[src/rtl/mouse_decoder_pkg.sv]
// Shared constants, byte0 field positions and packet FSM encoding for the PS/2 mouse front end.
package mouse_decoder_pkg;

    localparam int SCREEN_W_DEF    = 800;
    localparam int SCREEN_H_DEF    = 600;
    localparam int X_INIT_DEF      = 400;
    localparam int Y_INIT_DEF      = 300;
    localparam int TIMEOUT_CYC_DEF = 4000;

    localparam int PS2_FRAME_LEN = 11;

    localparam int B0_LEFT  = 0;
    localparam int B0_RIGHT = 1;
    localparam int B0_ALIGN = 3;
    localparam int B0_XSIGN = 4;
    localparam int B0_YSIGN = 5;
    localparam int B0_XOVF  = 6;
    localparam int B0_YOVF  = 7;

    typedef enum logic [1:0] {
        BYTE0 = 2'd0,
        BYTE1 = 2'd1,
        BYTE2 = 2'd2
    } pkt_state_t;

    // Saturate a 13-bit signed position into 0..limit-1.
    function automatic logic [11:0] clamp_axis(input logic signed [12:0] v, input int limit);
        logic signed [12:0] lim;
        lim = 13'(limit - 1);
        if (v[12])
            return 12'd0;
        else if (v > lim)
            return 12'(limit - 1);
        else
            return v[11:0];
    endfunction

endpackage

[src/rtl/mouse_decoder_if.sv]
// Pins and cursor outputs of the mouse decoder, plus the packet FSM state for observation.
interface mouse_decoder_if;
    import mouse_decoder_pkg::*;

    // Handshake: mouse_valid and rx_error are single-cycle strobes with no ready;
    // the consumer samples position/buttons whenever mouse_valid is high, otherwise they hold.
    logic        ps2_clk;
    logic        ps2_data;
    logic [11:0] mouse_xpos;
    logic [11:0] mouse_ypos;
    logic        mouse_left;
    logic        mouse_right;
    logic        mouse_valid;
    logic        rx_error;
    pkt_state_t  pkt_state;

    modport master (
        output ps2_clk, ps2_data,
        input  mouse_xpos, mouse_ypos, mouse_left, mouse_right, mouse_valid, rx_error, pkt_state
    );

    modport slave (
        input  ps2_clk, ps2_data,
        output mouse_xpos, mouse_ypos, mouse_left, mouse_right, mouse_valid, rx_error, pkt_state
    );

endinterface

[src/rtl/mouse_decoder_ps2_rx_byte.sv]
// PS/2 byte receiver: pin synchronisers, falling-edge strobe, 11-bit frame shift/check, idle timeout.
module ps2_rx_byte
    import mouse_decoder_pkg::*;
#(
    parameter int TIMEOUT_CYC = TIMEOUT_CYC_DEF
) (
    input  logic       pclk,
    input  logic       reset,
    input  logic       ps2_clk,
    input  logic       ps2_data,
    output logic       byte_done,
    output logic [7:0] rx_byte,
    output logic       rx_error,
    output logic       timeout
);

    localparam int TW = $clog2(TIMEOUT_CYC + 1);

    logic          clk_s1, clk_s2, clk_prev;
    logic          dat_s1, dat_s2;
    logic          fall, fall_data;
    logic [3:0]    bit_cnt;
    logic [8:0]    shreg;
    logic [TW-1:0] idle_cnt;

    always_ff @(posedge pclk or posedge reset) begin
        if (reset) begin
            clk_s1    <= 1'b1;
            clk_s2    <= 1'b1;
            clk_prev  <= 1'b1;
            dat_s1    <= 1'b1;
            dat_s2    <= 1'b1;
            fall      <= 1'b0;
            fall_data <= 1'b1;
            bit_cnt   <= 4'd0;
            shreg     <= 9'd0;
            idle_cnt  <= '0;
            byte_done <= 1'b0;
            rx_byte   <= 8'd0;
            rx_error  <= 1'b0;
            timeout   <= 1'b0;
        end else begin
            clk_s1    <= ps2_clk;
            clk_s2    <= clk_s1;
            clk_prev  <= clk_s2;
            dat_s1    <= ps2_data;
            dat_s2    <= dat_s1;
            fall      <= clk_prev & ~clk_s2;
            fall_data <= dat_s2;
            byte_done <= 1'b0;
            rx_error  <= 1'b0;
            timeout   <= 1'b0;
            // An edge always restarts the idle count, so it beats a same-cycle timeout.
            if (fall) begin
                idle_cnt <= '0;
                if (bit_cnt == 4'd0) begin
                    if (!fall_data)
                        bit_cnt <= 4'd1;
                end else if (bit_cnt == 4'(PS2_FRAME_LEN - 1)) begin
                    bit_cnt <= 4'd0;
                    if (fall_data && (^shreg)) begin
                        byte_done <= 1'b1;
                        rx_byte   <= shreg[7:0];
                    end else begin
                        rx_error <= 1'b1;
                    end
                end else begin
                    shreg   <= {fall_data, shreg[8:1]};
                    bit_cnt <= bit_cnt + 4'd1;
                end
            end else if (idle_cnt != TW'(TIMEOUT_CYC)) begin
                idle_cnt <= idle_cnt + 1'b1;
                if (idle_cnt == TW'(TIMEOUT_CYC - 1)) begin
                    timeout <= 1'b1;
                    bit_cnt <= 4'd0;
                end
            end
        end
    end

endmodule

[src/rtl/mouse_decoder.sv]
// PS/2 mouse front end: assembles 3-byte stream packets and integrates deltas into a clamped cursor.
module mouse_decoder
    import mouse_decoder_pkg::*;
#(
    parameter int SCREEN_W    = SCREEN_W_DEF,
    parameter int SCREEN_H    = SCREEN_H_DEF,
    parameter int X_INIT      = X_INIT_DEF,
    parameter int Y_INIT      = Y_INIT_DEF,
    parameter int TIMEOUT_CYC = TIMEOUT_CYC_DEF
) (
    input  logic            pclk,
    input  logic            reset,
    mouse_decoder_if.slave  bus
);

    logic       byte_done, rx_error, timeout;
    logic [7:0] rx_byte;

    ps2_rx_byte #(.TIMEOUT_CYC(TIMEOUT_CYC)) u_rx (
        .pclk      (pclk),
        .reset     (reset),
        .ps2_clk   (bus.ps2_clk),
        .ps2_data  (bus.ps2_data),
        .byte_done (byte_done),
        .rx_byte   (rx_byte),
        .rx_error  (rx_error),
        .timeout   (timeout)
    );

    pkt_state_t         state;
    logic               p_left, p_right, p_xsign, p_ysign, p_xovf, p_yovf;
    logic [7:0]         p_dx;
    logic               acc_valid, acc_left, acc_right;
    logic signed [12:0] nx, ny;
    logic signed [12:0] dx_ext, dy_ext;
    logic [11:0]        xpos, ypos;
    logic               left, right, valid;

    // byte2 is still on rx_byte when the sum is taken, so dy comes straight from it.
    assign dx_ext = p_xovf ? 13'sd0 : {{5{p_xsign}}, p_dx};
    assign dy_ext = p_yovf ? 13'sd0 : {{5{p_ysign}}, rx_byte};

    always_ff @(posedge pclk or posedge reset) begin
        if (reset) begin
            state     <= BYTE0;
            p_left    <= 1'b0;
            p_right   <= 1'b0;
            p_xsign   <= 1'b0;
            p_ysign   <= 1'b0;
            p_xovf    <= 1'b0;
            p_yovf    <= 1'b0;
            p_dx      <= 8'd0;
            acc_valid <= 1'b0;
            acc_left  <= 1'b0;
            acc_right <= 1'b0;
            nx        <= 13'sd0;
            ny        <= 13'sd0;
            xpos      <= 12'(X_INIT);
            ypos      <= 12'(Y_INIT);
            left      <= 1'b0;
            right     <= 1'b0;
            valid     <= 1'b0;
        end else begin
            acc_valid <= 1'b0;
            valid     <= 1'b0;
            if (rx_error || timeout) begin
                state <= BYTE0;
            end else if (byte_done) begin
                case (state)
                    BYTE0: if (rx_byte[B0_ALIGN]) begin
                        p_left  <= rx_byte[B0_LEFT];
                        p_right <= rx_byte[B0_RIGHT];
                        p_xsign <= rx_byte[B0_XSIGN];
                        p_ysign <= rx_byte[B0_YSIGN];
                        p_xovf  <= rx_byte[B0_XOVF];
                        p_yovf  <= rx_byte[B0_YOVF];
                        state   <= BYTE1;
                    end
                    BYTE1: begin
                        p_dx  <= rx_byte;
                        state <= BYTE2;
                    end
                    BYTE2: begin
                        // PS/2 y grows upward; the screen grows downward.
                        nx        <= $signed({1'b0, xpos}) + dx_ext;
                        ny        <= $signed({1'b0, ypos}) - dy_ext;
                        acc_left  <= p_left;
                        acc_right <= p_right;
                        acc_valid <= 1'b1;
                        state     <= BYTE0;
                    end
                    default: state <= BYTE0;
                endcase
            end
            if (acc_valid) begin
                xpos  <= clamp_axis(nx, SCREEN_W);
                ypos  <= clamp_axis(ny, SCREEN_H);
                left  <= acc_left;
                right <= acc_right;
                valid <= 1'b1;
            end
        end
    end

    assign bus.mouse_xpos  = xpos;
    assign bus.mouse_ypos  = ypos;
    assign bus.mouse_left  = left;
    assign bus.mouse_right = right;
    assign bus.mouse_valid = valid;
    assign bus.rx_error    = rx_error;
    assign bus.pkt_state   = state;

endmodule

[src/flat_wrapper.sv]
// flat-port wrapper written by rule: the top's interface ports become plain ports
module mouse_decoder_flat import mouse_decoder_pkg::*;
#(
    parameter int SCREEN_W    = SCREEN_W_DEF,
    parameter int SCREEN_H    = SCREEN_H_DEF,
    parameter int X_INIT      = X_INIT_DEF,
    parameter int Y_INIT      = Y_INIT_DEF,
    parameter int TIMEOUT_CYC = TIMEOUT_CYC_DEF
)
  (pclk, reset, bus_ps2_clk, bus_ps2_data, bus_mouse_xpos, bus_mouse_ypos, bus_mouse_left, bus_mouse_right, bus_mouse_valid, bus_rx_error, bus_pkt_state);
  mouse_decoder_if bus_i ();
  input  logic pclk;
  input  logic reset;
  input wire logic [$bits(bus_i.ps2_clk)-1:0] bus_ps2_clk;
  input wire logic [$bits(bus_i.ps2_data)-1:0] bus_ps2_data;
  output wire logic [$bits(bus_i.mouse_xpos)-1:0] bus_mouse_xpos;
  output wire logic [$bits(bus_i.mouse_ypos)-1:0] bus_mouse_ypos;
  output wire logic [$bits(bus_i.mouse_left)-1:0] bus_mouse_left;
  output wire logic [$bits(bus_i.mouse_right)-1:0] bus_mouse_right;
  output wire logic [$bits(bus_i.mouse_valid)-1:0] bus_mouse_valid;
  output wire logic [$bits(bus_i.rx_error)-1:0] bus_rx_error;
  output wire logic [$bits(bus_i.pkt_state)-1:0] bus_pkt_state;
  assign bus_i.ps2_clk = bus_ps2_clk;
  assign bus_i.ps2_data = bus_ps2_data;
  assign bus_mouse_xpos = bus_i.mouse_xpos;
  assign bus_mouse_ypos = bus_i.mouse_ypos;
  assign bus_mouse_left = bus_i.mouse_left;
  assign bus_mouse_right = bus_i.mouse_right;
  assign bus_mouse_valid = bus_i.mouse_valid;
  assign bus_rx_error = bus_i.rx_error;
  assign bus_pkt_state = bus_i.pkt_state;
  mouse_decoder #(.SCREEN_W(SCREEN_W), .SCREEN_H(SCREEN_H), .X_INIT(X_INIT), .Y_INIT(Y_INIT), .TIMEOUT_CYC(TIMEOUT_CYC)) u_core (.pclk(pclk), .reset(reset), .bus(bus_i));
endmodule
[config.mk]
export PLATFORM = ihp-sg13g2
export DESIGN_NAME = mouse_decoder_flat
export DESIGN_NICKNAME = d
export VERILOG_FILES = /design/src/rtl/mouse_decoder_pkg.sv /design/src/rtl/mouse_decoder_if.sv /design/src/rtl/mouse_decoder_ps2_rx_byte.sv /design/src/rtl/mouse_decoder.sv /design/src/flat_wrapper.sv
export SDC_FILE = /design/constraint.sdc
export NUM_CORES = 1
export LEC_CHECK = 0
export BUFFER_PORTS_ARGS = -buffer_cell sg13g2_buf_2
export CAP_MARGIN = 20
export CORE_AREA = 25 25 163 166
export CTS_BUF_LIST = sg13g2_buf_16
export DETAILED_ROUTE_END_ITERATION = 8
export DIE_AREA = 0 0 188 191
export HOLD_SLACK_MARGIN = 0.12
export PLACE_DENSITY = 0.8
export SKIP_CTS_REPAIR_TIMING = 1
export SLEW_MARGIN = 40
export SYNTH_ARGS = -nofsm -noshare
export SYNTH_HDL_FRONTEND = slang
export SYNTH_SLANG_ARGS = --single-unit
[constraint.sdc]
create_clock -name pclk -period 3.3 [get_ports pclk]
set_clock_uncertainty 0.1 [all_clocks]
set_input_delay 0.99 -clock pclk [delete_from_list [all_inputs] [get_ports pclk]]
set_output_delay 0.99 -clock pclk [all_outputs]
set_load 0.01 [all_outputs]
==> key figures, run 1 <==
CTS
  • CTS tree: built
  • CTS Sinks: around 110
  • H-Tree Depth: 4
  • Clock latency on the worst-skew pair: between 200 and 250 ps
  • Bufs on Longest Clock Path: 2
  • Clk slew on worst S/H paths: roughly 30 ps
  • Num CTS Buffers: 17
  • Root buffer cell: buf_16

Run
  • MaxCap Viol Count: 0

Die
  • # Taps: 0
  • Row cnt: 36
  • Initial Util: 0.541
  • Chip Width: between 150 and 200 um
  • Top Ports: 34
  • Height of the die: roughly 190 um
  • CORE AREA: around 0.019 mm2
  • Die area: 0.0359 mm2

Critical path
  • Critical path class: flip-flop to flip-flop
  • CP required: between 3000 and 4000 ps
  • Crit path launch type: flip-flop
  • Worst-path fanout max: 5
  • Critical Path Sink Type: flip-flop
  • Arr. time, crit path: roughly 2000 ps

Detailed routing
  • Vias/cell: roughly 6.4
  • Final wirelength: approximately 16 mm
  • DRT iter0 DRCs: 232
  • Routed wire per std cell: between 20 and 30 um
  • DRC: 0
  • DRT antenna net count: 0
  • Via count: between 4k and 5k
  • Routed wl Metal3: roughly 6.5 mm
  • Metal2 WL: approximately 9 mm
  • WL Metal4: around 610 um
  • First drt pass iteration count: 4

Yosys
  • Syn Std Cell Area: 0.0101 mm2
  • Most used DFF post-synth: dfrbpq_1
  • Synthesized instance count: a little under 600
  • Top post-synthesis cells by count: 111 x dfrbpq_1, 67 x o21ai_1, 53 x nand2_1, 51 x nor2_1, 42 x inv_1
  • Synth unique cells: 35
  • Area leader, netlist: dfrbpq_1
  • Seq/Total Area, Yosys: 0.538
  • Top-area cell type share of the netlist area: 0.538
  • Most common cell in the synthesized netlist: dfrbpq_1
  • Flops & latches, synth: around 110
  • Ys Warns: 1
  • Main area contributors after synthesis: dfrbpq_1 54%, o21ai_1 6.0%, mux2_1 5.7%
  • Syn_area_per_cell: 17.4 um2

Global routing
  • Global-route wire length before repair: 26.1 mm
  • Gr ovfl total: 0
  • Total GRT Usage: 0.0614
  • Vias in the first global route: roughly 4.0k
  • Largest net degree at the start of global routing: 17
  • Initial antenna violation count: 0

Placed design
  • Routability congestion estimate: 0.470
  • Port bufs: 29
  • Post-DP HPWL: 12.0 mm
  • DP Worst Slack: approximately 1100 ps

Final layout
  • Ant diodes: 0
  • # nets final: about 640
  • Layout area overhead: 10.7%
  • Layout cell share with drive strength beyond 1: 0.0881
  • Final core utilization: 0.599

STA
  • RSZ-0062 raised after global routing: false
  • Final Hold Viols: 0
  • Slew headroom: 0.827
  • Setup TNS: 0 ps
  • Tmin final: around 2000 ps
  • FMAX: 505 MHz
  • Setup Viol. Count Final: 0
  • Tcrit/Tclk final: 0.600
  • Setup WS post-layout: between 1000 and 1500 ps
  • Max-fanout violation count: 1
  • Worst Max-Slew Pin Slew: 433 ps
  • Final Max Slew Viols: 0

Status
  • Failing checks: max-fanout violations
  • Outcome: finished with violations

Power and ir drop
  • Peak supply drop: about 0.0055 V
  • Pwr Density: around 300 mW/mm2
  • Leakage power: between 500 and 600 nW

Hold path
  • Worst min-delay path class: flip-flop to flip-flop
[through the flow]
step / cells / power, mW / area (um2) / hold slack (ps)
2_1_floorplan: 584 / 2.24 / 10100 / 83.6
3_3_place_gp: 614 / 2.28 / 10300 / 88.2
3_5_place_dp: 614 / 2.29 / 10300 / 88.2
4_1_cts: 632 / 3.40 / 11100 / 95.4
5_1_grt: 636 / 3.49 / 11200 / 152
6_report: 636 / 3.39 / 11200 / 136
[metal layers]
metal,global-route usage,part of all wire,vias to the layer above
Metal1,-,-,2128
Metal2,0.166,0.55,1811
Metal3,0.0890,0.41,119
Metal4,0,0.038,3
Metal5,0,0.0012,-
[kinds of logic after synthesis]
family,after synthesis,share of synthesized area
buf+inv,80,0.0551
xor+xnor,49,0.0704
compound gates,109,0.104
other cells,1,0.000719
simple gates,196,0.168
mux,35,0.0634
flops,111,0.538
[registers in the layout, summed over array words and instances, names as in the netlist, 2 cells and up]
signal                 count
u_core.bus.mouse_ypos     10
u_core.ny                 13
u_core.p_dx                8
u_core.u_rx.idle_cnt      12
u_core.u_rx.shreg          9
u_core.bus.pkt_state       2
u_core.u_rx.rx_byte        8
u_core.nx                 13
u_core.u_rx.bit_cnt        4
u_core.bus.mouse_xpos     10
[path summary, 6_finish.rpt]
check                      depth (start not counted)                startpoint  slack, ps                 end
min in group asynchronous                          2                     reset       1060  u_core.u_rx.clk_s1
max reg2reg                                        9  u_core.bus.mouse_ypos[1]       1320       u_core.ny[10]
max in group asynchronous                          5                     reset       1360        u_core.nx[7]
max                                                9  u_core.bus.mouse_ypos[1]       1320       u_core.ny[10]
min                                                1      u_core.u_rx.clk_prev        140    u_core.u_rx.fall
min reg2reg                                        1      u_core.u_rx.clk_prev        140    u_core.u_rx.fall
[layout make-up]
class                      count  area (um2)
multi-input combinational    389        4100
sequential                   111        5440
clock inverter                 1        5.44
clock buffer                  17         771
timing repair buffer          72         613
inverter                      42         229
fill                         932        7500
tie                            4        29.0
[worst max-delay path: stages, from the launching register on]
cell and delay [ps]:
dfrbpq_1 230, nand2b_2 120, a21oi_2 70, o21ai_1 220, a221oi_1 220, o21ai_1 240, nor2_1 90, nor4_2 260
mux2_1 220, mux2_1 110
[report_power, final]
| part | switching, mW | total (mW) | internal [mW] |
|---|---|---|---|
| Sequential | 0.0614 | 2.01 | 1.95 |
| Clock | 0.363 | 1.11 | 0.744 |
| Combinational | 0.133 | 0.269 | 0.136 |
| Total | 0.557 | 3.39 | 2.83 |
[cell usage in the layout, fill, tap and decap left out]
master and n:
nor2b_1 7, and3_1 1, buf_16 17, nor2_1 51
a21oi_2 1, xnor2_1 37, a221oi_1 5, nand2b_2 2
or4_1 1, and2_1 7, nand3b_1 8, nor3_2 1
mux2_2 3, a22oi_1 6, nand4_1 4, buf_1 38
inv_1 43, nor2b_2 1, tielo 4, dlygate4sd3_1 4
nor4_2 1, o21ai_1 67, nand2b_1 11, nor3_1 15
dfrbpq_1 111, nor4_1 6, buf_2 30, or3_1 2
nand3_1 17, and4_1 1, a21oi_1 24, nand2_1 53
or2_1 7, a21o_1 6, xor2_1 12, mux2_1 32
(Power assumes the default switching activity.)
==> run 2: changes to the inputs <==
- clock period: 3.3 -> 1.7 ns (I/O delays scaled with it)
==> run 2 against run 1 <==
The flow finishes with violations (max-fanout violations, negative setup slack). Critical path depth up 2. Sequential cell count stayed put. Core utilization increased by 2.9 points. Combinational power grew 100%. Worst setup slack got worse by 1400 ps. Critical path type unchanged. Critical endpoint is now u_core.nx[10]. Largest power group unchanged. Highest routed layer unchanged.
==> key figures, run 2 (synthesis results as in run 1) <==
Hold path
  • Worst min-delay path class: flip-flop to flip-flop
  • Hold_sp: u_core.u_rx.clk_prev

Final layout
  • Most frequent cells in the layout: 106 x dfrbpq_1, 82 x buf_1, 67 x o21ai_1, 55 x inv_1, 52 x nand2_1
  • Fillers: around 890
  • Post-route design area: approximately 0.012 mm2
  • Commonest non-fill, non-tap cell in the layout: dfrbpq_1
  • Ant diodes: 0
  • Registers with the most flip-flops: u_core.nx x13, u_core.ny x13, u_core.u_rx.idle_cnt x12
  • Layout cell share with drive strength beyond 1: 0.110
  • # nets final: 692
  • Layout area overhead: 16.1%
  • Final core utilization: 0.628

Critical path
  • Critical Path Sink Type: flip-flop
  • RR Startpoint: u_core.bus.mouse_xpos[0]
  • Crit-path slowest cell: dfrbpq_1
  • CP required: 1690 ps
  • Crit path launch type: flip-flop
  • Worst-path fanout max: 3
  • CP startpoint: u_core.bus.mouse_xpos[0]
  • Cell mode on critical path: o21ai_1
  • CP Cell Sequence: nand2_2 > o21ai_1 > a22oi_1 > buf_1 > a221oi_1 > buf_2 > nor4_2 > nor3_2 > and2_2 > mux2_1 > o21ai_1
  • Crit-path max cell delay: around 190 ps
  • Arr. time, crit path: 1750 ps
  • Critical path class: flip-flop to flip-flop

Power and ir drop
  • Clock network power share: 0.333
  • Leakage power: around 510 nW
  • Sw Ratio: 0.172
  • Int Pwr: between 5 and 6 mW
  • Combinational power share: 0.082
  • Register share of total power: 0.585
  • Pwr Density: roughly 570 mW/mm2
  • Peak supply drop: roughly 0.026 V
  • Net Sw Power: between 1 and 1.5 mW

STA
  • Worst Max-Slew Pin Slew: roughly 360 ps
  • Tmin final: roughly 1800 ps
  • Max-fanout violation count: 1
  • FMAX: ~570 MHz
  • Tcrit/Tclk final: 1.03
  • Slew headroom: 0.856
  • Final Max Slew Viols: 0
  • Setup Viol. Count Final: 4
  • Setup WS post-layout: -58.8 ps
  • Hold_ws: 137 ps
  • Final Hold Viols: 0
  • RSZ-0062 raised after global routing: true

Placed design
  • Routability congestion estimate: roughly 0.47
  • Port bufs: 29
  • Post-DP HPWL: between 10 and 15 mm
  • Dpl cell area: around 0.011 mm2

Die
  • Height of the die: approximately 190 um
  • # Taps: 0
  • Top Ports: 34
  • Row cnt: 36
  • CORE AREA: around 0.019 mm2
  • Chip Width: roughly 190 um
  • Die area: 0.0359 mm2
  • Initial Util: 0.541

CTS
  • CTS tree: built
  • CTS Sinks: 111
  • Bufs on Longest Clock Path: 2
  • Root buffer cell: buf_16
  • Clk slew on worst S/H paths: 30 ps
  • Clock latency on the worst-skew pair: 210 ps
  • H-Tree Depth: 4
  • Num CTS Buffers: 17

Detailed routing
  • Routed wl Metal3: around 7.0 mm
  • Vias/cell: 6.22
  • Via count: 4357
  • DRT antenna net count: 0
  • WL Metal4: 595 um
  • Metal2 WL: roughly 9.8 mm
  • DRC: 0
  • Routed wire per std cell: around 25 um
  • Final wirelength: around 17 mm
  • DRT iter0 DRCs: approximately 280
  • First drt pass iteration count: 4

Status
  • Failing checks: max-fanout violations, negative setup slack
  • Outcome: finished with violations

Global routing
  • Global-route wire length before repair: about 27 mm
  • Vias in the first global route: around 4.2k
  • Initial antenna violation count: 0
  • Total GRT Usage: 0.0644
  • Largest net degree at the start of global routing: 17
  • Gr ovfl total: 0

Run
  • MaxCap Viol Count: 0
-- run 2: metal layers --
layer   share of wire  GRT usage
Metal5         0.0013          0
Metal2           0.56      0.174
Metal4          0.034   0.000248
Metal3           0.40     0.0928
-- run 2: stage by stage --
stage	TNS (ps)	cells	total power [mW]	worst slack [ps]
final	-126	700	6.67	-58.8
after global routing	-822	700	6.87	-144
after CTS	-300	677	6.69	-101
after detailed placement	-107	646	4.45	-59.7
after global placement	0	644	4.43	40.8
after floorplan	0	584	4.33	30.9
-- run 2: power by group through the flow --
stage	Clock (mW)	Sequential (mW)	Combinational, mW
3_5_place_dp	0	3.93	0.528
2_1_floorplan	0	3.88	0.456
6_report	2.22	3.90	0.545
4_1_cts	2.25	3.90	0.539
5_1_grt	2.34	3.92	0.607
3_3_place_gp	0	3.92	0.507
-- run 2: critical path, delay by kind of cell (launching register included) --
kind                   cells  cell delay [ps]
AND/OR/NAND/NOR            4              400
AO/OA/AOI/OAI              4              530
buffers and inverters      2              250
flip-flops                 1              190
multiplexers               1              160
-- run 2: worst paths after layout --
path / endpoint / depth (start not counted) / slack, ps
worst max-delay path: u_core.nx[10] / 11 / -60
worst min-delay path: u_core.u_rx.fall / 1 / 140
worst max register to register: u_core.nx[10] / 11 / -60
worst min register to register: u_core.u_rx.fall / 1 / 140
max in group asynchronous: u_core.u_rx.idle_cnt[3] / 5 / 460
min in group asynchronous: u_core.u_rx.shreg[2] / 2 / 430
-- run 2: area by class of cell --
cell class	count	area (um2)	share of cell area
tie	4	29.0	0.00248
clock buffer	17	771	0.0658
clock inverter	14	76.2	0.00650
sequential	111	5450	0.464
inverter	42	234	0.0200
timing repair buffer	123	1020	0.0871
multi-input combinational	389	4150	0.354
==> run 3: changes to the inputs <==
- SKIP_CTS_REPAIR_TIMING: 1 -> unset
==> run 3 against run 2 <==
Core utilization is 0.20 points lower. Register-to-register slack barely moved. Via count down 0.32%. The flow still finishes with violations (max-fanout violations, negative setup slack). Sequential power is essentially flat. Clock-buffer cell count stayed put. Sequential cell count unchanged. Worst hold slack is essentially flat. Power decreased by 0.12%.
==> key figures, run 3 (synthesis results as in run 1) <==
Final layout
  • Ant diodes: 0
  • Most frequent cells in the layout: 107 x dfrbpq_1, 79 x buf_1, 67 x o21ai_1, 55 x inv_1, 52 x nand2_1
  • Registers with the most flip-flops: u_core.nx x13, u_core.ny x13, u_core.u_rx.idle_cnt x12
  • Commonest non-fill, non-tap cell in the layout: dfrbpq_1
  • Layout area overhead: 15.7%
  • Layout cell share with drive strength beyond 1: 0.106
  • # nets final: ~690
  • Non-Filler Instances: just under 700

Placed design
  • Post-DP HPWL: between 10 and 15 mm
  • Routability congestion estimate: 0.475
  • Port bufs: 29
  • Placed cell count: 646

Power and ir drop
  • Clock network power share: 0.333
  • Int Pwr: 5.52 mW
  • Combinational power share: 0.082
  • Register share of total power: 0.586
  • Pwr Density: roughly 570 mW/mm2
  • Final Power: 6.66 mW
  • Peak supply drop: between 0.02 and 0.03 V
  • Sw Ratio: 0.171
  • Leakage power: 516 nW
  • Net Sw Power: around 1.1 mW

Global routing
  • Gr ovfl total: 0
  • Metal2 Track Usage GR: 0.176
  • Largest net degree at the start of global routing: 17
  • Initial antenna violation count: 0
  • Metal4 Use GR: 0.000248
  • Total GRT Usage: 0.0649
  • Vias in the first global route: around 4.3k
  • Global-route wire length before repair: around 28 mm
  • Metal3 Usage GRT: 0.0933
  • GRT busiest layer: Metal2

Status
  • Outcome: finished with violations
  • Failing checks: max-fanout violations, negative setup slack

Die
  • Height of the die: roughly 190 um
  • Top Ports: 34
  • # Taps: 0
  • Chip Width: roughly 190 um
  • CORE AREA: 0.0187 mm2
  • Row cnt: 36
  • Die area: around 0.036 mm2
  • Initial Util: 0.541

STA
  • FMAX: 573 MHz
  • RSZ-0062 raised after global routing: true
  • Max-fanout violation count: 1
  • Slew headroom: 0.859
  • Setup WS post-layout: -44.9 ps
  • Final Max Slew Viols: 0
  • Worst Max-Slew Pin Slew: between 300 and 400 ps
  • Tmin final: ~1700 ps
  • Tcrit/Tclk final: 1.03
  • Final Hold Viols: 0
  • Setup Viol. Count Final: 2

Critical path
  • Critical path buffers and inverters: 0
  • Crit-path max cell delay: a little under 300 ps
  • Crit-path slowest cell: a221oi_1
  • Critical path class: flip-flop to flip-flop
  • Critical Path Sink Type: flip-flop
  • Cell mode on critical path: o21ai_1
  • CP required: between 1500 and 2000 ps
  • Worst-path fanout max: 3
  • CP Cell Sequence: nand2_2 > o21ai_1 > a22oi_1 > a221oi_1 > nor4_2 > nor3_2 > and2_2 > mux2_1 > o21ai_1
  • Arr. time, crit path: 1730 ps
  • Crit path launch type: flip-flop
  • CP top delay family: compound AO/OA/AOI/OAI gates

CTS
  • CTS Sinks: between 100 and 150
  • H-Tree Depth: 4
  • Num CTS Buffers: 17
  • CTS tree: built
  • Clock latency on the worst-skew pair: approximately 210 ps
  • Bufs on Longest Clock Path: 2
  • Root buffer cell: buf_16
  • Clk slew on worst S/H paths: ~30 ps

Detailed routing
  • Final wirelength: around 17 mm
  • Routed wl Metal3: a little under 7 mm
  • DRT antenna net count: 0
  • DRT iter0 DRCs: approximately 220
  • First drt pass iteration count: 4
  • DRC: 0
  • Routed wire per std cell: between 20 and 25 um
  • Vias/cell: 6.24
  • Metal2 WL: about 9.8 mm
  • Via count: between 4k and 5k
  • WL Metal4: between 500 and 600 um

Run
  • MaxCap Viol Count: 0

Hold path
  • Worst min-delay path class: flip-flop to flip-flop
run 3: final cells by class:
type                    instances  area, um2
clock buffers                  17        771
clock inverters                14       76.2
fillers                       890       6990
inverters                      42        234
multi-input cells             389       4140
flip-flops and latches        111       5450
tie cells                       4       29.0
repair buffers                119        991
run 3: power groups by stage:
stage	registers (mW)	clock network (mW)	logic (mW)
finish	3.90	2.22	0.545
global route	3.92	2.34	0.607
CTS	3.90	2.25	0.544
detailed placement	3.93	0	0.528
global placement	3.92	0	0.507
floorplan	3.88	0	0.456
run 3: worst paths after layout:
| check | startpoint | to | slack [ps] | cells after the start |
|---|---|---|---|---|
| max reg2reg | u_core.bus.mouse_xpos[0] | u_core.nx[10] | -40 | 9 |
| max in group asynchronous | reset | u_core.u_rx.idle_cnt[3] | 450 | 5 |
| min reg2reg | u_core.u_rx.clk_prev | u_core.u_rx.fall | 140 | 1 |
| max | u_core.bus.mouse_xpos[0] | u_core.nx[10] | -40 | 9 |
| min | u_core.u_rx.clk_prev | u_core.u_rx.fall | 140 | 1 |
| min in group asynchronous | reset | u_core.u_rx.shreg[2] | 440 | 2 |
run 3: through the flow:
stage | util | cell area (um2) | hold slack (ps) | setup slack, ps | setup TNS (ps)
floorplan | - | 10100 | 83.6 | 30.9 | 0
global placement | 0.568 | 10600 | 85.9 | 40.8 | 0
detailed placement | 0.568 | 10600 | 87.1 | -59.7 | -107
CTS | 0.619 | 11600 | 142 | -20.3 | -20.3
global route | 0.626 | 11700 | 167 | -146 | -856
finish | 0.626 | 11700 | 137 | -44.9 | -80.6
run 3: layer usage:
| metal | part of all wire | up-vias |
|---|---|---|
| Metal1 | - | 2247 |
| Metal2 | 0.57 | 1953 |
| Metal3 | 0.40 | 136 |
| Metal4 | 0.033 | 7 |
| Metal5 | 0.0017 | - |
run 3: what timing repair did:
action,4_1_cts,5_1_grt
setup buffers,3,12
hold buffers,4,0
cloned,0,0
resized for setup,2,8
setup endpoints to repair,6,12
hold endpoints to repair,4,0
pin swaps,5,17
